**config.mk**
```make
export PLATFORM = asap7
export DESIGN_NAME = ula_sequencial_flat
export DESIGN_NICKNAME = d
export VERILOG_FILES = /design/src/rtl/ula_sequencial_if.sv /design/src/rtl/ula_sequencial.sv /design/src/flat_wrapper.sv
export SDC_FILE = /design/constraint.sdc
export NUM_CORES = 1
export LEC_CHECK = 0
export BUFFER_PORTS_ARGS = -buffer_cell BUFx3_ASAP7_75t_R
export CAP_MARGIN = 0
export CORE_AREA = 1.2 1.2 7.7 12.7
export CORNER = TC
export CTS_BUF_LIST = BUFx16f_ASAP7_75t_R
export DETAILED_ROUTE_END_ITERATION = 12
export DIE_AREA = 0 0 8.9 13.9
export PLACE_DENSITY = 0.53
export SLEW_MARGIN = 20
export SYNTH_ARGS = -nofsm -noshare
export SYNTH_HDL_FRONTEND = slang
export SYNTH_SLANG_ARGS = --single-unit
```
**constraint.sdc**
```tcl
# times in ps, capacitances in fF
create_clock -name clock -period 750 [get_ports clock]
set_input_delay 37.5 -clock clock [delete_from_list [all_inputs] [get_ports clock]]
set_output_delay 37.5 -clock clock [all_outputs]
set_load 10 [all_outputs]
```
**src/rtl/ula_sequencial_if.sv**
```systemverilog
// rtl/ula_sequencial_if.sv - request/result bus of the sequential ULA
//
// Groups the operand request handshake (entrada1, entrada2, seletor,
// valido_entrada / pronto) and the registered result with its status flags
// (saida, valido_saida, zero, negativo, vai_um, overflow, erro).
//   master : operand-register side, drives the request and observes the result
//   slave  : the ULA itself
interface ula_sequencial_if #(
   parameter int WIDTH = 8
);
   logic [WIDTH-1:0] entrada1;
   logic [WIDTH-1:0] entrada2;
   logic [2:0]       seletor;
   logic             valido_entrada;
   logic             pronto;
   logic [WIDTH-1:0] saida;
   logic             valido_saida;
   logic             zero;
   logic             negativo;
   logic             vai_um;
   logic             overflow;
   logic             erro;

   modport master (
      output entrada1, entrada2, seletor, valido_entrada,
      input  pronto, saida, valido_saida, zero, negativo, vai_um, overflow, erro
   );

   modport slave (
      input  entrada1, entrada2, seletor, valido_entrada,
      output pronto, saida, valido_saida, zero, negativo, vai_um, overflow, erro
   );
endinterface

```
**src/rtl/ula_sequencial.sv**
```systemverilog
// rtl/ula_sequencial.sv - registered WIDTH-bit ULA with valid/ready input and flags
//
// Ports:
//   clock : rising-edge clock
//   reset : synchronous, active-high reset
//   bus   : ula_sequencial_if.slave (operands, seletor, handshake, result, flags)
// seletor: 000 soma, 001 subtracao, 010 and, 011 or, 100 multiplicacao,
// anything else raises erro with saida=0.
// Build option: define ULA_MULT_EN to compile in the iterative shift-add
// multiplier (WIDTH cycles, input stalled meanwhile). Without it seletor=100
// is treated as an invalid code.
module ula_sequencial #(
   parameter int WIDTH = 8
) (
   input  logic            clock,
   input  logic            reset,
   ula_sequencial_if.slave bus
);
   logic [WIDTH-1:0] saida_r;
   logic             valido_r;
   logic             zero_r;
   logic             negativo_r;
   logic             vai_um_r;
   logic             overflow_r;
   logic             erro_r;

   logic             aceita;
   logic [WIDTH:0]   soma_ext;
   logic [WIDTH:0]   sub_ext;
   logic [WIDTH-1:0] res_c;
   logic             vai_um_c;
   logic             overflow_c;
   logic             erro_c;
   logic             sa;
   logic             sb;

`ifdef ULA_MULT_EN
   localparam logic [0:0] OCIOSO     = 1'b0;
   localparam logic [0:0] MULTIPLICA = 1'b1;
   localparam int         CW         = $clog2(WIDTH);

   logic [0:0]         estado;
   logic [CW-1:0]      contador;
   logic [2*WIDTH-1:0] acc;
   logic [2*WIDTH-1:0] mcand;
   logic [2*WIDTH-1:0] acc_prox;
   logic [WIDTH-1:0]   mplier;

   // mcand walks left and mplier walks right, so bit 0 of mplier always
   // selects whether the current partial product is added.
   assign acc_prox  = mplier[0] ? (acc + mcand) : acc;
   assign bus.pronto = (estado == OCIOSO) && !reset;
`else
   assign bus.pronto = !reset;
`endif

   assign aceita = bus.valido_entrada && bus.pronto;

   always_comb begin
      sa         = bus.entrada1[WIDTH-1];
      sb         = bus.entrada2[WIDTH-1];
      soma_ext   = {1'b0, bus.entrada1} + {1'b0, bus.entrada2};
      sub_ext    = {1'b0, bus.entrada1} - {1'b0, bus.entrada2};
      res_c      = '0;
      vai_um_c   = 1'b0;
      overflow_c = 1'b0;
      erro_c     = 1'b0;
      case (bus.seletor)
         3'b000: begin
            res_c      = soma_ext[WIDTH-1:0];
            vai_um_c   = soma_ext[WIDTH];
            overflow_c = (sa == sb) && (soma_ext[WIDTH-1] != sa);
         end
         3'b001: begin
            // bit WIDTH of the zero-extended difference is the unsigned borrow
            res_c      = sub_ext[WIDTH-1:0];
            vai_um_c   = sub_ext[WIDTH];
            overflow_c = (sa != sb) && (sub_ext[WIDTH-1] != sa);
         end
         3'b010:  res_c  = bus.entrada1 & bus.entrada2;
         3'b011:  res_c  = bus.entrada1 | bus.entrada2;
         default: erro_c = 1'b1;
      endcase
   end

   always_ff @(posedge clock) begin
      if (reset) begin
         saida_r    <= '0;
         valido_r   <= 1'b0;
         zero_r     <= 1'b0;
         negativo_r <= 1'b0;
         vai_um_r   <= 1'b0;
         overflow_r <= 1'b0;
         erro_r     <= 1'b0;
`ifdef ULA_MULT_EN
         estado     <= OCIOSO;
         contador   <= '0;
         acc        <= '0;
         mcand      <= '0;
         mplier     <= '0;
`endif
      end else begin
         valido_r <= 1'b0;
`ifdef ULA_MULT_EN
         if (estado == MULTIPLICA) begin
            acc      <= acc_prox;
            mcand    <= mcand << 1;
            mplier   <= mplier >> 1;
            contador <= contador + 1'b1;
            if (contador == CW'(WIDTH - 1)) begin
               saida_r    <= acc_prox[WIDTH-1:0];
               zero_r     <= (acc_prox[WIDTH-1:0] == '0);
               negativo_r <= acc_prox[WIDTH-1];
               vai_um_r   <= 1'b0;
               overflow_r <= |acc_prox[2*WIDTH-1:WIDTH];
               erro_r     <= 1'b0;
               valido_r   <= 1'b1;
               estado     <= OCIOSO;
            end
         end
         // aceita implies OCIOSO, so this never overlaps the step above
         if (aceita && bus.seletor == 3'b100) begin
            acc      <= '0;
            mcand    <= {{WIDTH{1'b0}}, bus.entrada1};
            mplier   <= bus.entrada2;
            contador <= '0;
            estado   <= MULTIPLICA;
         end else
`endif
         if (aceita) begin
            saida_r    <= res_c;
            zero_r     <= (res_c == '0);
            negativo_r <= res_c[WIDTH-1];
            vai_um_r   <= vai_um_c;
            overflow_r <= overflow_c;
            erro_r     <= erro_c;
            valido_r   <= 1'b1;
         end
      end
   end

   assign bus.saida        = saida_r;
   assign bus.valido_saida = valido_r;
   assign bus.zero         = zero_r;
   assign bus.negativo     = negativo_r;
   assign bus.vai_um       = vai_um_r;
   assign bus.overflow     = overflow_r;
   assign bus.erro         = erro_r;
endmodule
```
**src/flat_wrapper.sv**
```systemverilog
// flat-port wrapper written by rule: the top's interface ports become plain ports
module ula_sequencial_flat 
#(
   parameter int WIDTH = 8
)
  (clock, reset, bus_entrada1, bus_entrada2, bus_seletor, bus_valido_entrada, bus_pronto, bus_saida, bus_valido_saida, bus_zero, bus_negativo, bus_vai_um, bus_overflow, bus_erro);
  ula_sequencial_if #(.WIDTH(WIDTH)) bus_i ();
  input  logic clock;
  input  logic reset;
  input wire logic [$bits(bus_i.entrada1)-1:0] bus_entrada1;
  input wire logic [$bits(bus_i.entrada2)-1:0] bus_entrada2;
  input wire logic [$bits(bus_i.seletor)-1:0] bus_seletor;
  input wire logic [$bits(bus_i.valido_entrada)-1:0] bus_valido_entrada;
  output wire logic [$bits(bus_i.pronto)-1:0] bus_pronto;
  output wire logic [$bits(bus_i.saida)-1:0] bus_saida;
  output wire logic [$bits(bus_i.valido_saida)-1:0] bus_valido_saida;
  output wire logic [$bits(bus_i.zero)-1:0] bus_zero;
  output wire logic [$bits(bus_i.negativo)-1:0] bus_negativo;
  output wire logic [$bits(bus_i.vai_um)-1:0] bus_vai_um;
  output wire logic [$bits(bus_i.overflow)-1:0] bus_overflow;
  output wire logic [$bits(bus_i.erro)-1:0] bus_erro;
  assign bus_i.entrada1 = bus_entrada1;
  assign bus_i.entrada2 = bus_entrada2;
  assign bus_i.seletor = bus_seletor;
  assign bus_i.valido_entrada = bus_valido_entrada;
  assign bus_pronto = bus_i.pronto;
  assign bus_saida = bus_i.saida;
  assign bus_valido_saida = bus_i.valido_saida;
  assign bus_zero = bus_i.zero;
  assign bus_negativo = bus_i.negativo;
  assign bus_vai_um = bus_i.vai_um;
  assign bus_overflow = bus_i.overflow;
  assign bus_erro = bus_i.erro;
  ula_sequencial #(.WIDTH(WIDTH)) u_core (.clock(clock), .reset(reset), .bus(bus_i));
endmodule
```
**asap7_excerpts/config.mk**
```make
# Excerpt of asap7/config.mk
# A value set with ?= is a default, which the design's own settings replace.
export DONT_USE_CELLS          = *x1p*_ASAP7* *xp*_ASAP7*
export DONT_USE_CELLS          += SDF* ICG*
export MIN_ROUTING_LAYER       ?= M2
export MIN_CLK_ROUTING_LAYER   ?= M4
export MAX_ROUTING_LAYER       ?= M7
```
**asap7_excerpts/tech.lef**
```lef
# Excerpt of asap7/lef/asap7_tech_1x_201209.lef
LAYER M2
  TYPE ROUTING ;
  DIRECTION HORIZONTAL ;
  WIDTH 0.018 ;
  PITCH 0.045 0.036 ;
END M2
LAYER M3
  TYPE ROUTING ;
  DIRECTION VERTICAL ;
  PITCH 0.036 ;
  WIDTH 0.018 ;
END M3
LAYER M4
  TYPE ROUTING ;
  DIRECTION HORIZONTAL ;
  PITCH 0.048 ;
  WIDTH 0.024 ;
END M4
LAYER M5
  TYPE ROUTING ;
  DIRECTION VERTICAL ;
  PITCH 0.048 ;
  WIDTH 0.024 ;
END M5
LAYER M6
  TYPE ROUTING ;
  DIRECTION HORIZONTAL ;
  PITCH 0.064 ;
  WIDTH 0.032 ;
END M6
LAYER M7
  TYPE ROUTING ;
  DIRECTION VERTICAL ;
  PITCH 0.064 ;
  WIDTH 0.032 ;
  TYPE ROUTING ;
  DIRECTION VERTICAL ;
END M7
# Excerpt of asap7/lef/asap7sc7p5t_28_R_1x_220121a.lef
SITE asap7sc7p5t
  CLASS CORE ;
  SIZE 0.054 BY 0.270 ;
END asap7sc7p5t
```
**asap7_excerpts/setRC.tcl**
```tcl
# Excerpt of asap7/setRC.tcl
# kohm/um and fF/um, for estimates until the routed wires are extracted.
set_layer_rc -layer M2 -resistance 4.62311E-02 -capacitance 1.84542E-01
set_layer_rc -layer M3 -resistance 3.63251E-02 -capacitance 1.53955E-01
set_layer_rc -layer M4 -resistance 2.03083E-02 -capacitance 1.89434E-01
set_layer_rc -layer M5 -resistance 1.93005E-02 -capacitance 1.71593E-01
set_layer_rc -layer M6 -resistance 1.18619E-02 -capacitance 1.76146E-01
set_layer_rc -layer M7 -resistance 1.25311E-02 -capacitance 1.47030E-01
set_wire_rc -signal -resistance 3.23151E-02 -capacitance 1.73323E-01
set_wire_rc -clock -resistance 5.13971E-02 -capacitance 1.44549E-01
```
**asap7_excerpts/cells.lib**
```liberty
/* An excerpt, not the whole library; the values are those that the flow read. Cells: for some kinds
   of gate, the type with the most instances after synthesis of run 1. Some cells of the worst setup
   path after layout of run 1 are included. Delay tables are given for some arcs of that path, cut
   to the rows and columns near its slews and loads. Of an arc's conditions, only those that set its
   delay on the path are kept. The other tables are samples, cut to their first index points. All
   files have the units and conditions of the first. Everything else is left out. */
/* asap7/lib/NLDM/asap7sc7p5t_AO_RVT_TT_nldm_211120.lib.gz */
library (asap7sc7p5t_AO_RVT_TT_nldm_211120) {
  delay_model : table_lookup;
  capacitive_load_unit (1,ff);
  leakage_power_unit : "1pW";
  time_unit : "1ps";
  voltage_unit : "1V";
  nom_temperature : 25;
  nom_voltage : 0.7;
  operating_conditions (PVT_0P7V_25C) {
    process : 1;
    temperature : 25;
    voltage : 0.7;
  }
  lu_table_template (delay_template_7x7_x1) {
    variable_1 : input_net_transition;
    variable_2 : total_output_net_capacitance;
  }
  cell (AO32x1_ASAP7_75t_R) {
    area : 0.11664;
    pin (Y) {
      direction : output;
      function : "(A1 * A2 * A3) + (B1 * B2)";
      timing () {
        related_pin : "B1";
        timing_sense : positive_unate;
        timing_type : combinational;
        when : "(A1 * A2 * !A3 * B2)";
        cell_fall (delay_template_7x7_x1) {
          index_1 ("5, 10, 20");
          index_2 ("0.72, 1.44");
          values ( \
            "28.1341, 31.5512", \
            "29.5465, 33.0748", \
            "32.463, 35.9005" \
          );
        }
      }
    }
    pin (A1) {
      direction : input;
      capacitance : 0.502399;
      rise_capacitance : 0.498511;
      fall_capacitance : 0.502399;
    }
    pin (A2) {
      direction : input;
      capacitance : 0.416872;
      rise_capacitance : 0.416872;
      fall_capacitance : 0.413182;
    }
    pin (A3) {
      direction : input;
      capacitance : 0.465327;
      rise_capacitance : 0.465327;
      fall_capacitance : 0.461051;
    }
    pin (B1) {
      direction : input;
      capacitance : 0.443051;
      rise_capacitance : 0.443051;
      fall_capacitance : 0.443037;
    }
    pin (B2) {
      direction : input;
      capacitance : 0.401133;
      rise_capacitance : 0.401133;
      fall_capacitance : 0.395474;
    }
  }
}
/* asap7/lib/NLDM/asap7sc7p5t_INVBUF_RVT_TT_nldm_220122.lib.gz */
library (asap7sc7p5t_INVBUF_RVT_TT_nldm_211120) {
  lu_table_template (delay_template_7x7_x1) {
    variable_1 : input_net_transition;
    variable_2 : total_output_net_capacitance;
  }
  cell (BUFx3_ASAP7_75t_R) {
    area : 0.08748;
    pin (Y) {
      direction : output;
      function : "A";
      timing () {
        related_pin : "A";
        timing_sense : positive_unate;
        timing_type : combinational;
        cell_fall (delay_template_7x7_x1) {
          index_1 ("5, 10");
          index_2 ("1.44, 2.88, 5.76");
          values ( \
            "16.6395, 18.8667, 22.6254", \
            "18.3329, 20.5664, 24.3236" \
          );
        }
      }
    }
    pin (A) {
      direction : input;
      capacitance : 0.62959;
      rise_capacitance : 0.62959;
      fall_capacitance : 0.629566;
    }
  }
  cell (INVx1_ASAP7_75t_R) {
    area : 0.04374;
    leakage_power () {
      value : 51.1588;
    }
    pin (Y) {
      direction : output;
      function : "!A";
      timing () {
        related_pin : "A";
        timing_sense : negative_unate;
        timing_type : combinational;
        cell_fall (delay_template_7x7_x1) {
          index_1 ("20, 40, 80, 160");
          index_2 ("0.72, 1.44, 2.88");
          values ( \
            "10.1061, 13.3743, 18.4017", \
            "13.269, 17.8226, 24.5832", \
            "17.3575, 23.7179, 33.1966", \
            "22.5185, 31.2389, 44.3655" \
          );
        }
      }
    }
    pin (A) {
      direction : input;
      capacitance : 0.619928;
      rise_capacitance : 0.619928;
      fall_capacitance : 0.619647;
    }
  }
}
/* asap7/lib/NLDM/asap7sc7p5t_OA_RVT_TT_nldm_211120.lib.gz */
library (asap7sc7p5t_OA_RVT_TT_nldm_211120) {
  lu_table_template (delay_template_7x7_x1) {
    variable_1 : input_net_transition;
    variable_2 : total_output_net_capacitance;
  }
  cell (OA21x2_ASAP7_75t_R) {
    area : 0.10206;
    pin (Y) {
      direction : output;
      function : "(A1 * B) + (A2 * B)";
      timing () {
        related_pin : "A1";
        timing_sense : positive_unate;
        timing_type : combinational;
        cell_fall (delay_template_7x7_x1) {
          index_1 ("10, 20");
          index_2 ("2.88, 5.76");
          values ( \
            "28.5936, 34.3381", \
            "31.1131, 36.8611" \
          );
        }
      }
    }
    pin (A1) {
      direction : input;
      capacitance : 0.554684;
      rise_capacitance : 0.547145;
      fall_capacitance : 0.554684;
    }
    pin (A2) {
      direction : input;
      capacitance : 0.584891;
      rise_capacitance : 0.583924;
      fall_capacitance : 0.584891;
    }
    pin (B) {
      direction : input;
      capacitance : 0.572654;
      rise_capacitance : 0.572654;
      fall_capacitance : 0.565111;
    }
  }
}
/* asap7/lib/NLDM/asap7sc7p5t_SEQ_RVT_TT_nldm_220123.lib */
library (asap7sc7p5t_SEQ_RVT_TT_nldm_220123) {
  power_lut_template (passive_power_template_7x1) {
    variable_1 : input_transition_time;
  }
  cell (DFFHQNx1_ASAP7_75t_R) {
    area : 0.2916;
    leakage_power () {
      value : 229.737;
    }
    pin (QN) {
      direction : output;
      function : "IQN";
    }
    pin (CLK) {
      direction : input;
      capacitance : 0.474736;
      rise_capacitance : 0.474467;
      fall_capacitance : 0.474736;
      internal_power () {
        when : "(!D * !QN)";
        fall_power (passive_power_template_7x1) {
          index_1 ("5, 10, 20");
          values ( \
            "0.573837, 0.570405, 0.564506" \
          );
        }
      }
    }
    pin (D) {
      direction : input;
      capacitance : 0.558822;
      rise_capacitance : 0.558822;
      fall_capacitance : 0.555706;
    }
    ff (IQN,IQNN) {
      clocked_on : "CLK";
      next_state : "!D";
    }
  }
}
/* asap7/lib/NLDM/asap7sc7p5t_SIMPLE_RVT_TT_nldm_211120.lib.gz */
library (asap7sc7p5t_SIMPLE_RVT_TT_nldm_211120) {
  lu_table_template (delay_template_7x7_x1) {
    variable_1 : input_net_transition;
    variable_2 : total_output_net_capacitance;
  }
  cell (AND2x2_ASAP7_75t_R) {
    area : 0.08748;
    pin (Y) {
      direction : output;
      function : "(A * B)";
      timing () {
        related_pin : "B";
        timing_sense : positive_unate;
        timing_type : combinational;
        cell_fall (delay_template_7x7_x1) {
          index_1 ("5, 10, 20, 40");
          index_2 ("2.88, 5.76, 11.52");
          values ( \
            "22.1021, 27.4, 37.0981", \
            "23.8095, 29.1045, 38.8141", \
            "27.4639, 32.7735, 42.4365", \
            "34.0313, 39.3245, 49.0644" \
          );
        }
      }
    }
    pin (A) {
      direction : input;
      capacitance : 0.483326;
      rise_capacitance : 0.483326;
      fall_capacitance : 0.470103;
    }
    pin (B) {
      direction : input;
      capacitance : 0.526322;
      rise_capacitance : 0.526025;
      fall_capacitance : 0.526322;
    }
  }
  cell (FAx1_ASAP7_75t_R) {
    area : 0.20412;
    pin (CON) {
      direction : output;
      function : "(!A * !B) + (!A * !CI) + (!B * !CI)";
      timing () {
        related_pin : "CI";
        timing_sense : negative_unate;
        timing_type : combinational;
        when : "(!A * B)";
        cell_rise (delay_template_7x7_x1) {
          index_1 ("10, 20, 40");
          index_2 ("0.72, 1.44, 2.88");
          values ( \
            "20.0723, 25.8776, 37.3081", \
            "23.0903, 28.9828, 40.3977", \
            "29.4827, 35.5839, 47.0042" \
          );
        }
      }
    }
    pin (SN) {
      direction : output;
      function : "(A * B * !CI) + (A * !B * CI) + (!A * B * CI) + (!A * !B * !CI)";
    }
    pin (A) {
      direction : input;
      capacitance : 1.82696;
      rise_capacitance : 1.82329;
      fall_capacitance : 1.82696;
    }
    pin (B) {
      direction : input;
      capacitance : 1.99671;
      rise_capacitance : 1.99586;
      fall_capacitance : 1.99671;
    }
    pin (CI) {
      direction : input;
      capacitance : 1.49446;
      rise_capacitance : 1.4923;
      fall_capacitance : 1.49446;
    }
  }
  cell (MAJx2_ASAP7_75t_R) {
    area : 0.13122;
    leakage_power () {
      value : 196.641;
    }
    pin (Y) {
      direction : output;
      function : "(A * B) + (A * C) + (B * C)";
    }
    pin (A) {
      direction : input;
      capacitance : 0.597618;
      rise_capacitance : 0.597254;
      fall_capacitance : 0.597618;
    }
    pin (B) {
      direction : input;
      capacitance : 1.12771;
      rise_capacitance : 1.11877;
      fall_capacitance : 1.12771;
    }
    pin (C) {
      direction : input;
      capacitance : 0.95901;
      rise_capacitance : 0.95901;
      fall_capacitance : 0.958178;
    }
  }
  cell (XNOR2x2_ASAP7_75t_R) {
    area : 0.16038;
    leakage_power () {
      value : 236.537;
    }
    pin (Y) {
      direction : output;
      function : "(A * B) + (!A * !B)";
      timing () {
        related_pin : "A";
        timing_sense : positive_unate;
        timing_type : combinational;
        when : "B";
        cell_fall (delay_template_7x7_x1) {
          index_1 ("10, 20, 40, 80");
          index_2 ("1.44, 2.88");
          values ( \
            "28.2114, 31.8405", \
            "30.7335, 34.3961", \
            "35.5789, 39.1884", \
            "43.2551, 47.0926" \
          );
        }
      }
    }
    pin (A) {
      direction : input;
      capacitance : 0.972655;
      rise_capacitance : 0.968393;
      fall_capacitance : 0.972655;
    }
    pin (B) {
      direction : input;
      capacitance : 0.940348;
      rise_capacitance : 0.940348;
      fall_capacitance : 0.83577;
    }
  }
}
```
# The excerpt's cells in the synthesized netlist of run 1
[synth_cells_by_type] lib_cell="INVx1" count=33 area_um2=1.443
[synth_cells_by_type] lib_cell="MAJx2" count=18 area_um2=2.362
[synth_cells_by_type] lib_cell="DFFHQNx1" count=13 area_um2=3.791
[synth_cells_by_type] lib_cell="XNOR2x2" count=13 area_um2=2.085
[synth_cells_by_type] lib_cell="AND2x2" count=7 area_um2=0.612
[synth_cells_by_type] lib_cell="FAx1" count=3 area_um2=0.612
[synth_cells_by_type] lib_cell="AO32x1" count=3 area_um2=0.350
[synth_cells_by_type] lib_cell="OA21x2" count=3 area_um2=0.306
[synth_cells_by_type] lib_cell="BUFx3" count=3 area_um2=0.262
[synth_cells_by_type] lib_cell="types not in the excerpt (26)" count=88 area_um2=9.535
[synth_cells_by_type] lib_cell="total" count=184 area_um2=21.360

# Slew, load and delay along the final worst setup path of run 1
# Loads are pin plus wire capacitance. Wire resistance can move a delay away from a plain table lookup.
[layout_path_start] path_type="input to register" port_arrival_ps=37.5
[layout_arcs] lib_cell="BUFx3" arc="A -> Y" edges="fall -> fall" input_wire_delay_ps=0.0 input_slew_ps=0.1 load_fF=2.75 cell_delay_ps=16.9
[layout_arcs] lib_cell="AND2x2" arc="B -> Y" edges="fall -> fall" input_wire_delay_ps=0.2 input_slew_ps=11.1 load_fF=3.48 cell_delay_ps=25.2
[layout_arcs] lib_cell="FAx1" arc="CI -> CON" edges="fall -> rise" input_wire_delay_ps=0.2 input_slew_ps=17.0 load_fF=0.68 cell_delay_ps=21.9
[layout_arcs] lib_cell="INVx1" arc="A -> Y" edges="rise -> fall" input_wire_delay_ps=0.0 input_slew_ps=34.1 load_fF=2.65 cell_delay_ps=21.6
[layout_arcs] lib_cell="FAx1" arc="CI -> CON" edges="fall -> rise" input_wire_delay_ps=0.2 input_slew_ps=25.7 load_fF=1.99 cell_delay_ps=35.2
[layout_arcs] lib_cell="INVx1" arc="A -> Y" edges="rise -> fall" input_wire_delay_ps=0.1 input_slew_ps=54.5 load_fF=1.60 cell_delay_ps=20.8
[layout_arcs] lib_cell="MAJx2" arc="C -> Y" edges="fall -> fall" input_wire_delay_ps=0.1 input_slew_ps=23.5 load_fF=1.24 cell_delay_ps=32.0
[layout_arcs] lib_cell="MAJx2" arc="C -> Y" edges="fall -> fall" input_wire_delay_ps=0.1 input_slew_ps=11.5 load_fF=1.88 cell_delay_ps=30.2
[layout_arcs] lib_cell="OA21x2" arc="A1 -> Y" edges="fall -> fall" input_wire_delay_ps=0.2 input_slew_ps=14.0 load_fF=4.04 cell_delay_ps=31.8
[layout_arcs] lib_cell="XNOR2x2" arc="A -> Y" edges="fall -> fall" input_wire_delay_ps=0.2 input_slew_ps=20.8 load_fF=0.49 cell_delay_ps=28.5
[layout_arcs] lib_cell="AO32x1" arc="B1 -> Y" edges="fall -> fall" input_wire_delay_ps=0.0 input_slew_ps=8.7 load_fF=1.36 cell_delay_ps=32.2
[layout_arcs] lib_cell="AOI21x1" arc="B -> Y" edges="fall -> rise" input_wire_delay_ps=0.2 input_slew_ps=16.4 load_fF=1.49 cell_delay_ps=16.9
[layout_arcs] lib_cell="AO32x1" arc="B1 -> Y" edges="rise -> rise" input_wire_delay_ps=0.1 input_slew_ps=23.4 load_fF=0.59 cell_delay_ps=27.8
[layout_capture] arrival_ps=380.1 required_time_ps=771.2 setup_slack_ps=391.1

==> results.txt, run 1 <==
The run finished with clean final reports. The worst register-to-register path begins at u_core.bus.saida[2]. Synthesis inferred 13 register bits. The net switching fraction of the power is 0.309. The areal power density over the cells came out at 3700 nW/µm². The measured slew at the worst slew-check pin is 66.0 ps.

The number of instances on the worst hold path is 2. The quantity of I/O buffers inserted on ports is 36, and the overall fraction of global-route tracks in use is 0.0449. The post-synthesis to final-layout area growth is 26.6%, and the leakage power is 20.7 nW. The run gives 17 as the pin count of the biggest net entering global routing. Tightest slew margin relative to the limit: 0.794.

For the finished layout, the period the worst path requires is 359 ps. The worst register-to-register path has a depth of 2. The average footprint of a synthesized cell came out at 0.116 µm². In the post-synthesis netlist, the biggest area contributors are DFFHQNx1_ASAP7_75t_R (18%), MAJx2_ASAP7_75t_R (11%), XNOR2x2_ASAP7_75t_R (9.8%), INVx1_ASAP7_75t_R (6.8%), NAND2x1_ASAP7_75t_R (4.9%).

Detailed-route DRC error count: 0. For the placement-stage worst setup slack, the log shows 350 ps. The post-synthesis share of cell area spent on xor and xnor gates is 0.120, and the final-report setup violation count is 0.

For the row count, the log shows 42. The completed layout was analyzed and its total power is 0.000100 W. The post-synthesis share of cell area spent on and, or, nand and nor gates was 0.198. The tools report the type of destination of the critical path as a register. Internal power comes to 0.0000692 W. The longest clock path from root to sink contains 2 buffers. After the first detailed-routing iteration, the DRC count stood at 25. The wire length of the first global-routing pass was 706 µm. TritonCTS built the clock tree. The share of the cycle needed by the critical path after routing was 0.479; the maximum cell stage delay along the critical path was 35 ps.

For the final cell count without fillers, the log shows 297. In this run the remaining antenna-violating nets after routing total 0. The post-synthesis compound-gate area fraction came out at 0.248. The tools report the final count of hold timing violations as 0. Across all hold checks on the routed design, the worst slack comes to 19.4 ps. The unique cell type count in the Yosys netlist was 35. The run gives 380 ps as the arrival time of data at the critical path endpoint.

The most frequently used flop master after synthesis is DFFHQNx1_ASAP7_75t_R. The tools report the upper clock frequency limit as 2790 MHz. The critical path contains buffers and inverters numbering 3 combined.

For the H-tree depth, the log shows 1. The logs give 0.369 for the fraction of power consumed by the clock network and 1579 for the via count of the first global-routing pass. The tools report the post-cts hold buffer count as 0. Accumulated negative setup slack: 0 ps. Setup repair after global routing left no endpoint under its margin. The sort of element at the start of the critical path is a primary input. The library cell used most frequently in the layout, excluding fill and tap cells, is BUFx3_ASAP7_75t_R. The number of gates resized after CTS was 0. The run gives 3 as the number of buffers created by CTS. The number of placed I/O pins came out at 37. Post-CTS timing repair inserted 0 buffers for setup. The setup clock skew after layout is 0 ps. The run gives 641 ps as the reg-to-reg setup timing slack. The pre-antenna-repair detailed-routing pass consisted of 3 iterations. The data required time of the critical path was 771 ps. The area share of the largest cell type after synthesis is 0.177, and the share of post-route cells with drive strength above 1 is 0.474.

The final layout contains routed wiring with a total length of 427 µm. The share of synthesized cell area in full adder, half adder and majority cells is 0.139. The layout has 402 filler cells.

Reported max-cap violation count: 0. By area, the combinational part of the netlist is dominated by compound AO/OA/AOI/OAI gates. Final-report max-slew violation count: 0. For the combined area of all synthesized cells, the log shows 21.4 µm². The signal on the critical path passes through BUFx3, AND2x2, FAx1, INVx1, FAx1, INVx1, MAJx2, MAJx2, OA21x2, XNOR2x2, AO32x1, AOI21x1, AO32x1. The run gives 0.479 as the weighted congestion reported at the end of routability-driven placement. The number of placed instances, taps included was 293; the sequential share of power was 0.229. At the later pin of the worst-skew pair, clock insertion delay measures 35 ps. For this design the total switching power over the nets is 0.0000309 W. Measured along the y axis, the die boundary spans 13.9 µm. Setup slack closes at 391 ps. 0 antenna diodes ended up in the layout.

The final layout contains 239 nets. The tools report the destination of the worst hold path as u_core.bus.negativo. The cell sitting at the root of the clock tree is a BUFx16f_ASAP7_75t_R. The kind of cell with the highest combined delay along the critical path is adder cells. The combinational group share of total power is 0.403, and the number of instances in the synthesized netlist is 184. The die width works out to 8.90 µm. IR analysis of the VDD net gives a maximum drop of 811 µV. The largest total area in the synthesized netlist belongs to DFFHQNx1_ASAP7_75t_R.

For this run the aggregate overflow at the end of global routing stands at 0. In this run the worst path has a maximum fanout of 4. The worst setup path is of the primary input to register kind. The type of the worst min-delay path was primary input to register. Placeable core area: 72.9 µm². The run gives 1 as the total of warnings raised by yosys. The routed layout has 1592 vias. Fraction of registers with async set or reset after synthesis: 0. The wire-length estimate of the detail-placed layout is 384 µm.

End of the worst register-to-register path: u_core.bus.saida[2]. The clock net in this run drives a total of 13 sinks. The ratio of routed vias to standard cells came out at 5.36. The starting density of the core was 0.293.

The run gives 124 µm² as the area enclosed by the die boundary. The slowest stage of the critical path belongs to the cell FAx1_ASAP7_75t_R. The library cells used most frequently in the layout, excluding fill and tap cells, are BUFx3_ASAP7_75t_R (36), INVx1_ASAP7_75t_R (34), MAJx2_ASAP7_75t_R (18). The sequential cell area fraction in the yosys report is 0.177. The startpoint of the worst hold path is reset.

The net count after synthesis is 209, and the clock transition at the registers of the reported paths is 8 ps. After detailed routing, the average wire length per cell comes to 1.44 µm.
==> worst register-to-register path: stages (launching register included) <==
cell and delay (ps):
DFFHQNx1_ASAP7_75t_R 52, OR3x1_ASAP7_75t_R 33, NAND2x1_ASAP7_75t_R 11
==> cells in the mapped netlist (2+ instances only) <==
cell,number
DFFHQNx1_ASAP7_75t_R,13
NAND2x1_ASAP7_75t_R,12
BUFx2_ASAP7_75t_R,7
NOR2x1_ASAP7_75t_R,4
OR3x1_ASAP7_75t_R,9
XNOR2x2_ASAP7_75t_R,13
BUFx3_ASAP7_75t_R,3
FAx1_ASAP7_75t_R,3
AOI21x1_ASAP7_75t_R,3
AND3x1_ASAP7_75t_R,6
MAJx2_ASAP7_75t_R,18
AO22x1_ASAP7_75t_R,4
INVx3_ASAP7_75t_R,2
AOI221x1_ASAP7_75t_R,2
INVx1_ASAP7_75t_R,33
XOR2x2_ASAP7_75t_R,3
OA211x2_ASAP7_75t_R,9
AND4x1_ASAP7_75t_R,2
OA21x2_ASAP7_75t_R,3
OA22x2_ASAP7_75t_R,3
OR4x1_ASAP7_75t_R,2
AND2x2_ASAP7_75t_R,7
OR2x2_ASAP7_75t_R,2
AO21x1_ASAP7_75t_R,6
AO221x1_ASAP7_75t_R,2
AO32x1_ASAP7_75t_R,3
AOI211x1_ASAP7_75t_R,2
==> per-layer routing <==
metal / vias to the layer above / track usage / wire (µm)
M1: 680 / - / -
M3: 50 / 0.106 / 242
M4: 26 / 0.00605 / 16
M2: 836 / 0.0709 / 131
M6: 0 / 0 / 0
M7: - / 0 / 0
M5: 0 / 0.0335 / 36
==> final cells by class <==
cell class | instances | area [µm²] | area share
Clock buffer | 3 | 0.962 | 0.0356
Clock inverter | 1 | 0.0437 | 0.00162
Inverter | 35 | 1.59 | 0.0588
Multi-Input combinational cell | 125 | 15.1 | 0.557
Sequential cell | 13 | 3.79 | 0.140
Tap cell | 84 | 2.45 | 0.0906
Timing Repair Buffer | 36 | 3.15 | 0.116
==> power by group through the flow <==
stage               registers (W)   logic, W  clock network, W
floorplan               0.0000232  0.0000330                 0
global placement        0.0000233  0.0000405                 0
detailed placement      0.0000233  0.0000406                 0
CTS                     0.0000229  0.0000407         0.0000374
global route            0.0000230  0.0000422         0.0000384
finish                  0.0000229  0.0000403         0.0000369
==> how the worst max path moves through the flow <==
| stage | from | to | cells after the start |
|---|---|---|---|
| after floorplan | bus_entrada1[0] | u_core.bus.zero | 12 |
| after global placement | bus_entrada1[0] | u_core.bus.zero | 13 |
| after detailed placement | bus_entrada2[0] | u_core.bus.zero | 13 |
| after CTS | bus_entrada2[0] | u_core.bus.zero | 13 |
| after global routing | bus_entrada2[0] | u_core.bus.zero | 13 |
| final | bus_entrada2[0] | u_core.bus.zero | 13 |
==> cells by family (layout without fill, tap and decap cells) <==
kind of cell,Yosys count,in the layout
and+or+nand+nor,46,46
buffers and inverters,46,75
DFF,13,13
adders and majority gates,21,21
AOI/OAI and AO/OA,42,42
xor gates and xnor gates,16,16
==> through the flow <==
stage | instance area, µm² | util
detailed placement | 26.0 | 0.357
global route | 27.0 | 0.371
CTS | 27.0 | 0.371
floorplan | 21.4 | -
finish | 27.0 | 0.371
global placement | 26.0 | 0.357
==> state kept, by name (all words and copies together), names as in the netlist <==
register                 count
u_core.bus.negativo          1
u_core.bus.overflow          1
u_core.bus.vai_um            1
u_core.bus.valido_saida      1
u_core.bus.zero              1
u_core.bus.saida             7
u_core.bus.erro              1
Note: power is estimated with default switching activity, not from simulation.
==> run 2, diff against run 1 <==
- ABC_AREA: not set -> 1
- CORE_AREA: 1.2 1.2 7.7 12.7 -> 1.2 1.2 8.3 13.7
- DIE_AREA: 0 0 8.9 13.9 -> 0 0 9.5 14.9
- PLACE_DENSITY: 0.53 -> 0.54
- clock period: 750 -> 310 ps (I/O delays scaled with it)
==> run 2 against run 1 <==
Sequential power is 140% higher; die area is 14% higher; worst setup slack worse by 340 ps; sequential cell count stayed put; highest routed layer unchanged; core utilization is 0.21 points lower; critical path depth is 1 higher; final cell count is 23% higher; total power grew to 2.5 times the previous value; worst hold slack worse by 17 ps; combinational power grew to 2.7 times the previous value; synthesized area is 18% higher.
==> results.txt, run 2 <==
The die is 14.9 µm tall. The critical path is of the primary input to register type. The accumulated negative setup slack was 0 ps. The row count is 45, and the quantity of I/O buffers inserted on ports is 36. The share of post-route cells with drive strength above 1 was 0.322. Across the VDD grid, the largest voltage drop is 1330 µV. The highest net fanout along the worst path is 3. By count the netlist is led by INVx1_ASAP7_75t_R (48), NOR2x1_ASAP7_75t_R (26), NAND2x1_ASAP7_75t_R (25), AOI21x1_ASAP7_75t_R (21), OAI21x1_ASAP7_75t_R (21).

Type of destination of the critical path: a register. For the cell-internal power, the log shows 0.000162 W. The maximum cell stage delay along the critical path works out to 32 ps. Most common cell after layout, fill and taps aside: INVx1_ASAP7_75t_R. TritonCTS built the clock tree.

In this run the static leakage power is 24.8 nW. In this run the critical register-to-register path is launched from u_core.bus.saida[5]. After synthesis, the cell types taking the most area are DFFHQNx1_ASAP7_75t_R (15%), AOI21x1_ASAP7_75t_R (9.8%), OAI21x1_ASAP7_75t_R (9.8%), NOR2x1_ASAP7_75t_R (9.1%), NAND2x1_ASAP7_75t_R (8.7%).

Synthesis produced a netlist with a net count of 265. Post-detailed-placement half-perimeter wirelength: 467 µm. The tool flagged a number of max-cap violations equal to 0. For the pin with the worst max-slew slack, the measured transition is 72.2 ps. The tools report the sort of element at the start of the critical path as a primary input. The run gives 0.504 as the weighted congestion reported at the end of routability-driven placement.

The post-synthesis compound-gate area fraction is 0.333. Number of sinks driven by the clock tree: 13. By instance count, the leading cell after synthesis is INVx1_ASAP7_75t_R. After synthesis the netlist holds a flip-flop and latch count of 13.

The number of antenna diodes in the final layout is 0. The post-synthesis share of cell area spent on and, or, nand and nor gates works out to 0.302. For this design the ratio of total power to cell area is 8010 nW/µm².

The most common cell type on the critical path is AOI21x1_ASAP7_75t_R. After global routing the overflow that remains totals 0. In this run the most critical hold path is launched from bus_valido_entrada. After synthesis, the mean cell area works out to 0.105 µm². The first global-routing pass estimated 839 µm of wire. For the placed cell area, the log shows 30.4 µm².

The post-synthesis cell type with the largest combined area was DFFHQNx1_ASAP7_75t_R. Detailed-route DRC error count: 0. The path class of the tightest hold or removal check is primary input to register. Dividing the detail-routed wire length by the instance count gives 1.39 µm. 37 I/O pins were placed. The run gives 28 as the unique cell type count in the Yosys netlist. The cell count of the worst reg-to-reg path was 3; the overall power consumption was 0.000252 W. After clock tree synthesis, the clock-pin slew on the worst setup and hold paths is 8 ps. The logs give 1 for the H-tree depth and 0.0000906 W for the switching power total. For the setup clock skew after layout, the log shows 0 ps. The maximum clock path buffer count was 2. The signal on the critical path passes through BUFx3, AND2x2, FAx1, INVx1, FAx1, INVx1, NAND2x1, AOI21x1, OR2x2, AOI21x1, OAI21x1, NOR2x1, NAND3x1, AOI21x1.

Setup violations remaining at the end of the flow were counted as 0. Final-report max-slew violation count: 0. The final design instance area without fill was 31.5 µm²; the fraction of power consumed by the clock network was 0.354.

For the worst setup path, the data required time is 331 ps. Setup repair after global routing left no endpoint under its margin. The tools report the reg-to-reg setup timing slack as 194 ps. Number of instances in the synthesized netlist: 240. The register with the most flip-flops in the layout has 7 of them.

The tools report the overall fraction of global-route tracks in use as 0.0460. For the final count of hold timing violations, the log shows 0. Final wirelength: 510 µm. The largest individual stage delay along the critical path comes from the cell FAx1_ASAP7_75t_R. The final route contains 1880 vias. The total of warnings raised by yosys is 1. The share of the cycle needed by the critical path after routing came out at 0.841. The most used flip-flop cell after synthesis is DFFHQNx1_ASAP7_75t_R. The run gives 0.295 as the starting density of the core.

The tools report the tightest slew margin relative to the limit as 0.774. The run gives 25.1 µm² as the combined area of all synthesized cells. For the pin count of the biggest net entering global routing, the log shows 9. Using the TritonRoute via totals, the vias-per-cell ratio works out to 5.14. Timing would allow up to 3840 MHz.

Once detail routing completed, the nets flagged for antenna violations numbered 0. Along the worst hold path, the cell count comes to 2. For the worst-skew pair, the clock arrives at the later sink with an insertion delay of 35 ps.

The run gives 1939 as the via count of the first global-routing pass. The total area inside the core boundary comes to 85.3 µm². For the sequential cell area fraction in the yosys report, the log shows 0.151. In this run the critical register-to-register path is captured at u_core.bus.saida[5]. Number of fill cells in the layout: 465.

The library cells used most frequently in the layout, excluding fill and tap cells, are INVx1_ASAP7_75t_R (49), BUFx3_ASAP7_75t_R (38), NOR2x1_ASAP7_75t_R (26). STA puts the critical path data arrival time at 281 ps. For the area enclosed by the die boundary, the log shows 142 µm². The area share of the largest cell type after synthesis is 0.151, and the post-synthesis share of cell area spent on xor and xnor gates is 0.0447. The destination of the worst hold path was u_core.bus.saida[6]. In this run the horizontal extent of the chip is 9.50 µm. After the first detailed-routing iteration, the DRC count stood at 15. The final net count was 302. The run finished with clean final reports. The net switching fraction of the power is 0.359, and the number of detailed-route iterations in the first pass is 2. The fraction of registers with async set or reset after synthesis works out to 0. The number of buffers created by CTS is 3, and the sequential share of power is 0.220.

The smallest clock period supported by the final layout is computed as 261 ps. After synthesis, the largest family of logic cells by area is compound AO/OA/AOI/OAI gates. The share of synthesized cell area in full adder, half adder and majority cells came out at 0.0400. The number of gates resized after CTS was 0. The root buffer cell chosen for the clock tree is BUFx16f_ASAP7_75t_R. Combinational group share of total power: 0.426. The post-synthesis to final-layout area growth is 25.3%.
==> run 2: kinds of logic after synthesis <==
group	after synthesis
flip-flops	13
adder cells (fa/ha/maj)	6
XOR/XNOR	7
AND/OR/NAND/NOR	78
AO/OA/AOI/OAI	74
buffers and inverters	62
==> run 2: stage by stage <==
step	instances	util	worst slack [ps]	hold WS (ps)
4_1_cts	366	0.369	48.6	1.81
3_5_place_dp	361	0.356	6.94	37.8
2_1_floorplan	240	-	29.2	22.6
6_report	366	0.369	49.4	2.63
5_1_grt	366	0.369	35.2	2.72
3_3_place_gp	361	0.356	11.3	37.3
==> run 2: worst max-delay path: cells and delay by family <==
kind / cells / cell delay (ps)
AO/OA/AOI/OAI: 4 / 57
buffers and inverters: 3 / 54
AND/OR/NAND/NOR: 5 / 99
adder cells (fa/ha/maj): 2 / 54
==> run 2: final cells by class <==
type | count | area, µm² | share of cell area
well taps | 90 | 2.62 | 0.0834
clock inverters | 1 | 0.0437 | 0.00139
inverters | 55 | 2.58 | 0.0820
repair buffers | 39 | 3.40 | 0.108
flip-flops and latches | 13 | 3.79 | 0.120
multi-input cells | 165 | 18.1 | 0.574
clock buffers | 3 | 0.962 | 0.0306
==> run 2: what timing repair did <==
item	CTS	global route
setup buffers	0	0
hold endpoints to repair	1	0
hold buffers	1	0
==> run 2: how the worst max path moves through the flow <==
stage | start | cells after the start | slack (ps) | endpoint
finish | bus_entrada1[0] | 14 | 49 | u_core.bus.zero
global route | bus_entrada1[0] | 14 | 35 | u_core.bus.zero
CTS | bus_entrada1[0] | 14 | 49 | u_core.bus.zero
detailed placement | bus_entrada1[0] | 14 | 7 | u_core.bus.zero
global placement | bus_entrada1[0] | 14 | 11 | u_core.bus.zero
floorplan | bus_entrada1[0] | 13 | 29 | u_core.bus.zero
==> run 2: power by group through the flow <==
stage	sequential, W	combinational, W	clock (W)
2_1_floorplan	0.0000563	0.0000876	0
6_report	0.0000555	0.000107	0.0000892
3_3_place_gp	0.0000564	0.000108	0
5_1_grt	0.0000556	0.000113	0.0000921
3_5_place_dp	0.0000564	0.000108	0
4_1_cts	0.0000555	0.000109	0.0000897
==> run 2: per-layer routing <==
metal	vias to the layer above	GRT usage	wire (µm)
M1	817	-	-
M4	24	0.00996	25
M2	985	0.0741	156
M5	0	0.0211	29
M6	0	0	0
M3	54	0.113	299
M7	-	0	0
==> run 3, diff against run 2 <==
- ABC_AREA: 1 -> 0
- CORE_AREA: 1.2 1.2 8.3 13.7 -> 1.2 1.2 7.7 12.7
- DIE_AREA: 0 0 9.5 14.9 -> 0 0 8.9 13.9
- PLACE_DENSITY: 0.54 -> 0.53
- clock period: 310 -> 245 ps (I/O delays scaled with it)
==> run 3 against run 2 <==
The flow now finishes with violations (negative setup slack); register-to-register slack got worse by 61 ps; final cell count fell by 6.3%; design area rose by 1.2%; critical path depth fell by 1; worst hold slack improved by 9.3 ps; sequential power rose by 26%; global-route usage rose by 0.37 points; wire length fell by 7.1%.
==> results.txt, run 3 (same netlist as run 1, synthesis figures left out) <==
In this run the remaining antenna-violating nets after routing total 0. Input and output buffers added on the ports amount to 36. The floorplan step defined a core boundary enclosing 72.9 µm². In the layout the commonest cells are BUFx3_ASAP7_75t_R (71), INVx1_ASAP7_75t_R (33), MAJx2_ASAP7_75t_R (18). Setup repair after global routing could not meet its margin everywhere. The floorplan step set the die height to 13.9 µm.

In the final layout, the multi-input gates occupy 15.2 µm². After detailed routing, the M3 layer carries 275 µm of wire. Destination of the worst hold path: u_core.bus.negativo. The placed cell area came out at 30.1 µm². The number of sinks driven by the clock tree is 13. The die width was 8.90 µm; the final-report setup violation count was 7. For the leakage power, the log shows 27.0 nW.

TritonCTS created 3 clock buffers. The run gives 420 µm as the post-detailed-placement half-perimeter wirelength. The endpoint identified for the worst register-to-register timing path is u_core.bus.saida[2].

The run gives -61.8 ps as the worst-case setup margin in the final layout. For the wire length of the first global-routing pass, the log shows 779 µm. The via count of the first global-routing pass was 1788; the highest net fanout along the worst path was 3. The tools report the tightest slew margin relative to the limit as 0.792. The tools report the final-report max-slew violation count as 0. The register with the most flip-flops in the layout has 7 of them. The logs give 0 for the residual overflow from global routing and 2 for the number of detailed-route iterations in the first pass.

The run gives 1 as the H-tree depth. The repair_antennas step left the layout with diodes totalling 0. The per-cell routed wire length is 1.38 µm, and the reg-to-reg setup timing slack is 134 ps.

The tool flagged a number of max-cap violations equal to 0. The startpoint of the worst hold path was reset. The maximum clock path buffer count was 2. The min-delay analysis places its worst path in the category primary input to register. The starting density of the core was 0.293; the minimum clock period after layout was 307 ps. For this run, the post-layout net count is 285.

The finished cells cover 31.9 µm². Dividing the detail-routed via count by the number of cells gives 5.25. STA puts the critical path data arrival time at 328 ps. The run gives 16 as the pin count of the biggest net entering global routing. The number of violations reported at the end of detailed-routing iteration 0 is 30, and the setup clock skew after layout is 0 ps. The library cell used most frequently in the layout, excluding fill and tap cells, is BUFx3_ASAP7_75t_R. Counting instances, the worst hold path has a depth of 3. The overall fraction of global-route tracks in use came out at 0.0496. The share of post-route cells with drive strength above 1 is 0.575. The M4 wirelength from detailed routing is 21 µm. The area enclosed by the die boundary was 124 µm²; the areal power density over the cells was 10500 nW/µm². The peak ir drop on the vdd network was 2460 µV; the upper clock frequency limit was 3260 MHz. The final wirelength is 474 µm, and the number of vias after detailed routing is 1802. The clock transition at the registers of the reported paths was 8 ps; the accumulated negative setup slack was -343 ps. By startpoint and endpoint, the worst setup path is classified as primary input to register.

STA classifies the critical path endpoint as a register. The final reports fail on negative setup slack. The tools report the final count of hold timing violations as 0. Routed signal wires occupy layers up through M5. The clock latency reported for the late side of the worst-skew pair is 35 ps. After detailed routing, the number of remaining DRC violations is 0.

The sequential cells in the finished layout cover a total of 3.79 µm². Final hold analysis gives a worst-case slack of 11.9 ps. The worst register-to-register path has a depth of 2. The tools report the sort of element at the start of the critical path as a primary input. The tools report the root buffer cell as BUFx16f_ASAP7_75t_R. The data required time of the critical path was 266 ps. The startpoint of the worst-slack reg-to-reg timing path was u_core.bus.saida[2]. The area growth from synthesis to layout is 49.1%.

The number of fill cells in the layout is 422. The run finished, with violations left. The weighted congestion reported at the end of routability-driven placement was 0.480; the routed length on M2 was 142 µm. For the row count, the log shows 42.

The measured slew at the worst slew-check pin was 66.4 ps. TritonCTS built the clock tree. The final core utilization is 0.437, and the number of placed I/O pins is 37.

Share of the cycle needed by the critical path after routing: 1.25.
==> run 3: cell count changes in the layout (fill, tap and decap cells not counted), sizes merged, moves of 6 or more <==
cell	previous run	this run
BUF	42	85
NOR2	30	4
INV	56	36
OAI21	21	1
AOI21	21	3
MAJ	3	18
NAND2	26	12
XNOR2	3	13
AO21	15	6
OR3	0	9
AND2	13	7
AND3	0	6
OA211	3	9
==> run 3: stage by stage <==
step                      cells  setup slack [ps]  total power (W)
final                       343             -61.8         0.000334
after global placement      335              -107         0.000217
after global routing        343             -71.7         0.000345
after CTS                   343             -63.9         0.000336
after floorplan             184             -85.5         0.000172
after detailed placement    335              -109         0.000218
==> run 3: what timing repair did <==
action | 4_1_cts | 5_1_grt
setup endpoints to repair | 8 | 8
hold buffers | 2 | 0
endpoints found under the hold margin | 4 | 0
setup buffers | 2 | 1
pin swaps | 16 | 13
resized for setup | 7 | 3
==> run 3: final cells by class <==
cell class	instances	share of cell area
sequential	13	0.119
multi-input combinational	125	0.478
tap	84	0.0769
inverter	35	0.0508
timing repair buffer	82	0.243
clock inverter	1	0.00137
clock buffer	3	0.0302
==> run 3: how the worst max path moves through the flow <==
| stage | startpoint | end | slack [ps] |
|---|---|---|---|
| 3_3_place_gp | bus_entrada1[0] | u_core.bus.zero | -107 |
| 4_1_cts | bus_entrada2[0] | u_core.bus.zero | -64 |
| 3_5_place_dp | bus_entrada1[0] | u_core.bus.zero | -109 |
| 5_1_grt | bus_entrada2[0] | u_core.bus.zero | -72 |
| 2_1_floorplan | bus_entrada1[0] | u_core.bus.zero | -86 |
| 6_report | bus_entrada2[0] | u_core.bus.zero | -62 |
==> run 3: metal layers <==
| layer | global-route usage | vias up |
|---|---|---|
| M1 | - | 772 |
| M2 | 0.0781 | 950 |
| M3 | 0.118 | 51 |
| M4 | 0.00941 | 29 |
| M5 | 0.0328 | 0 |
| M6 | 0 | 0 |
| M7 | 0 | - |
==> run 3: where the power goes <==
group	leakage, nW	total [W]	switching, W	internal, W
sequential	2.93	0.0000702	0.00000156	0.0000686
combinational	22.5	0.000150	0.0000713	0.0000791
clock	1.56	0.000114	0.0000286	0.0000852
==> run 3: worst max-delay path: stages <==
cell	delay, ps
BUFx12f_ASAP7_75t_R	13
AND2x4_ASAP7_75t_R	19
FAx1_ASAP7_75t_R	20
INVx1_ASAP7_75t_R	21
FAx1_ASAP7_75t_R	36
INVx1_ASAP7_75t_R	19
MAJx2_ASAP7_75t_R	29
MAJx2_ASAP7_75t_R	27
OA21x2_ASAP7_75t_R	28
XNOR2x2_ASAP7_75t_R	26
AO32x1_ASAP7_75t_R	32
AOI21x1_ASAP7_75t_R	17
AO32x1_ASAP7_75t_R	26
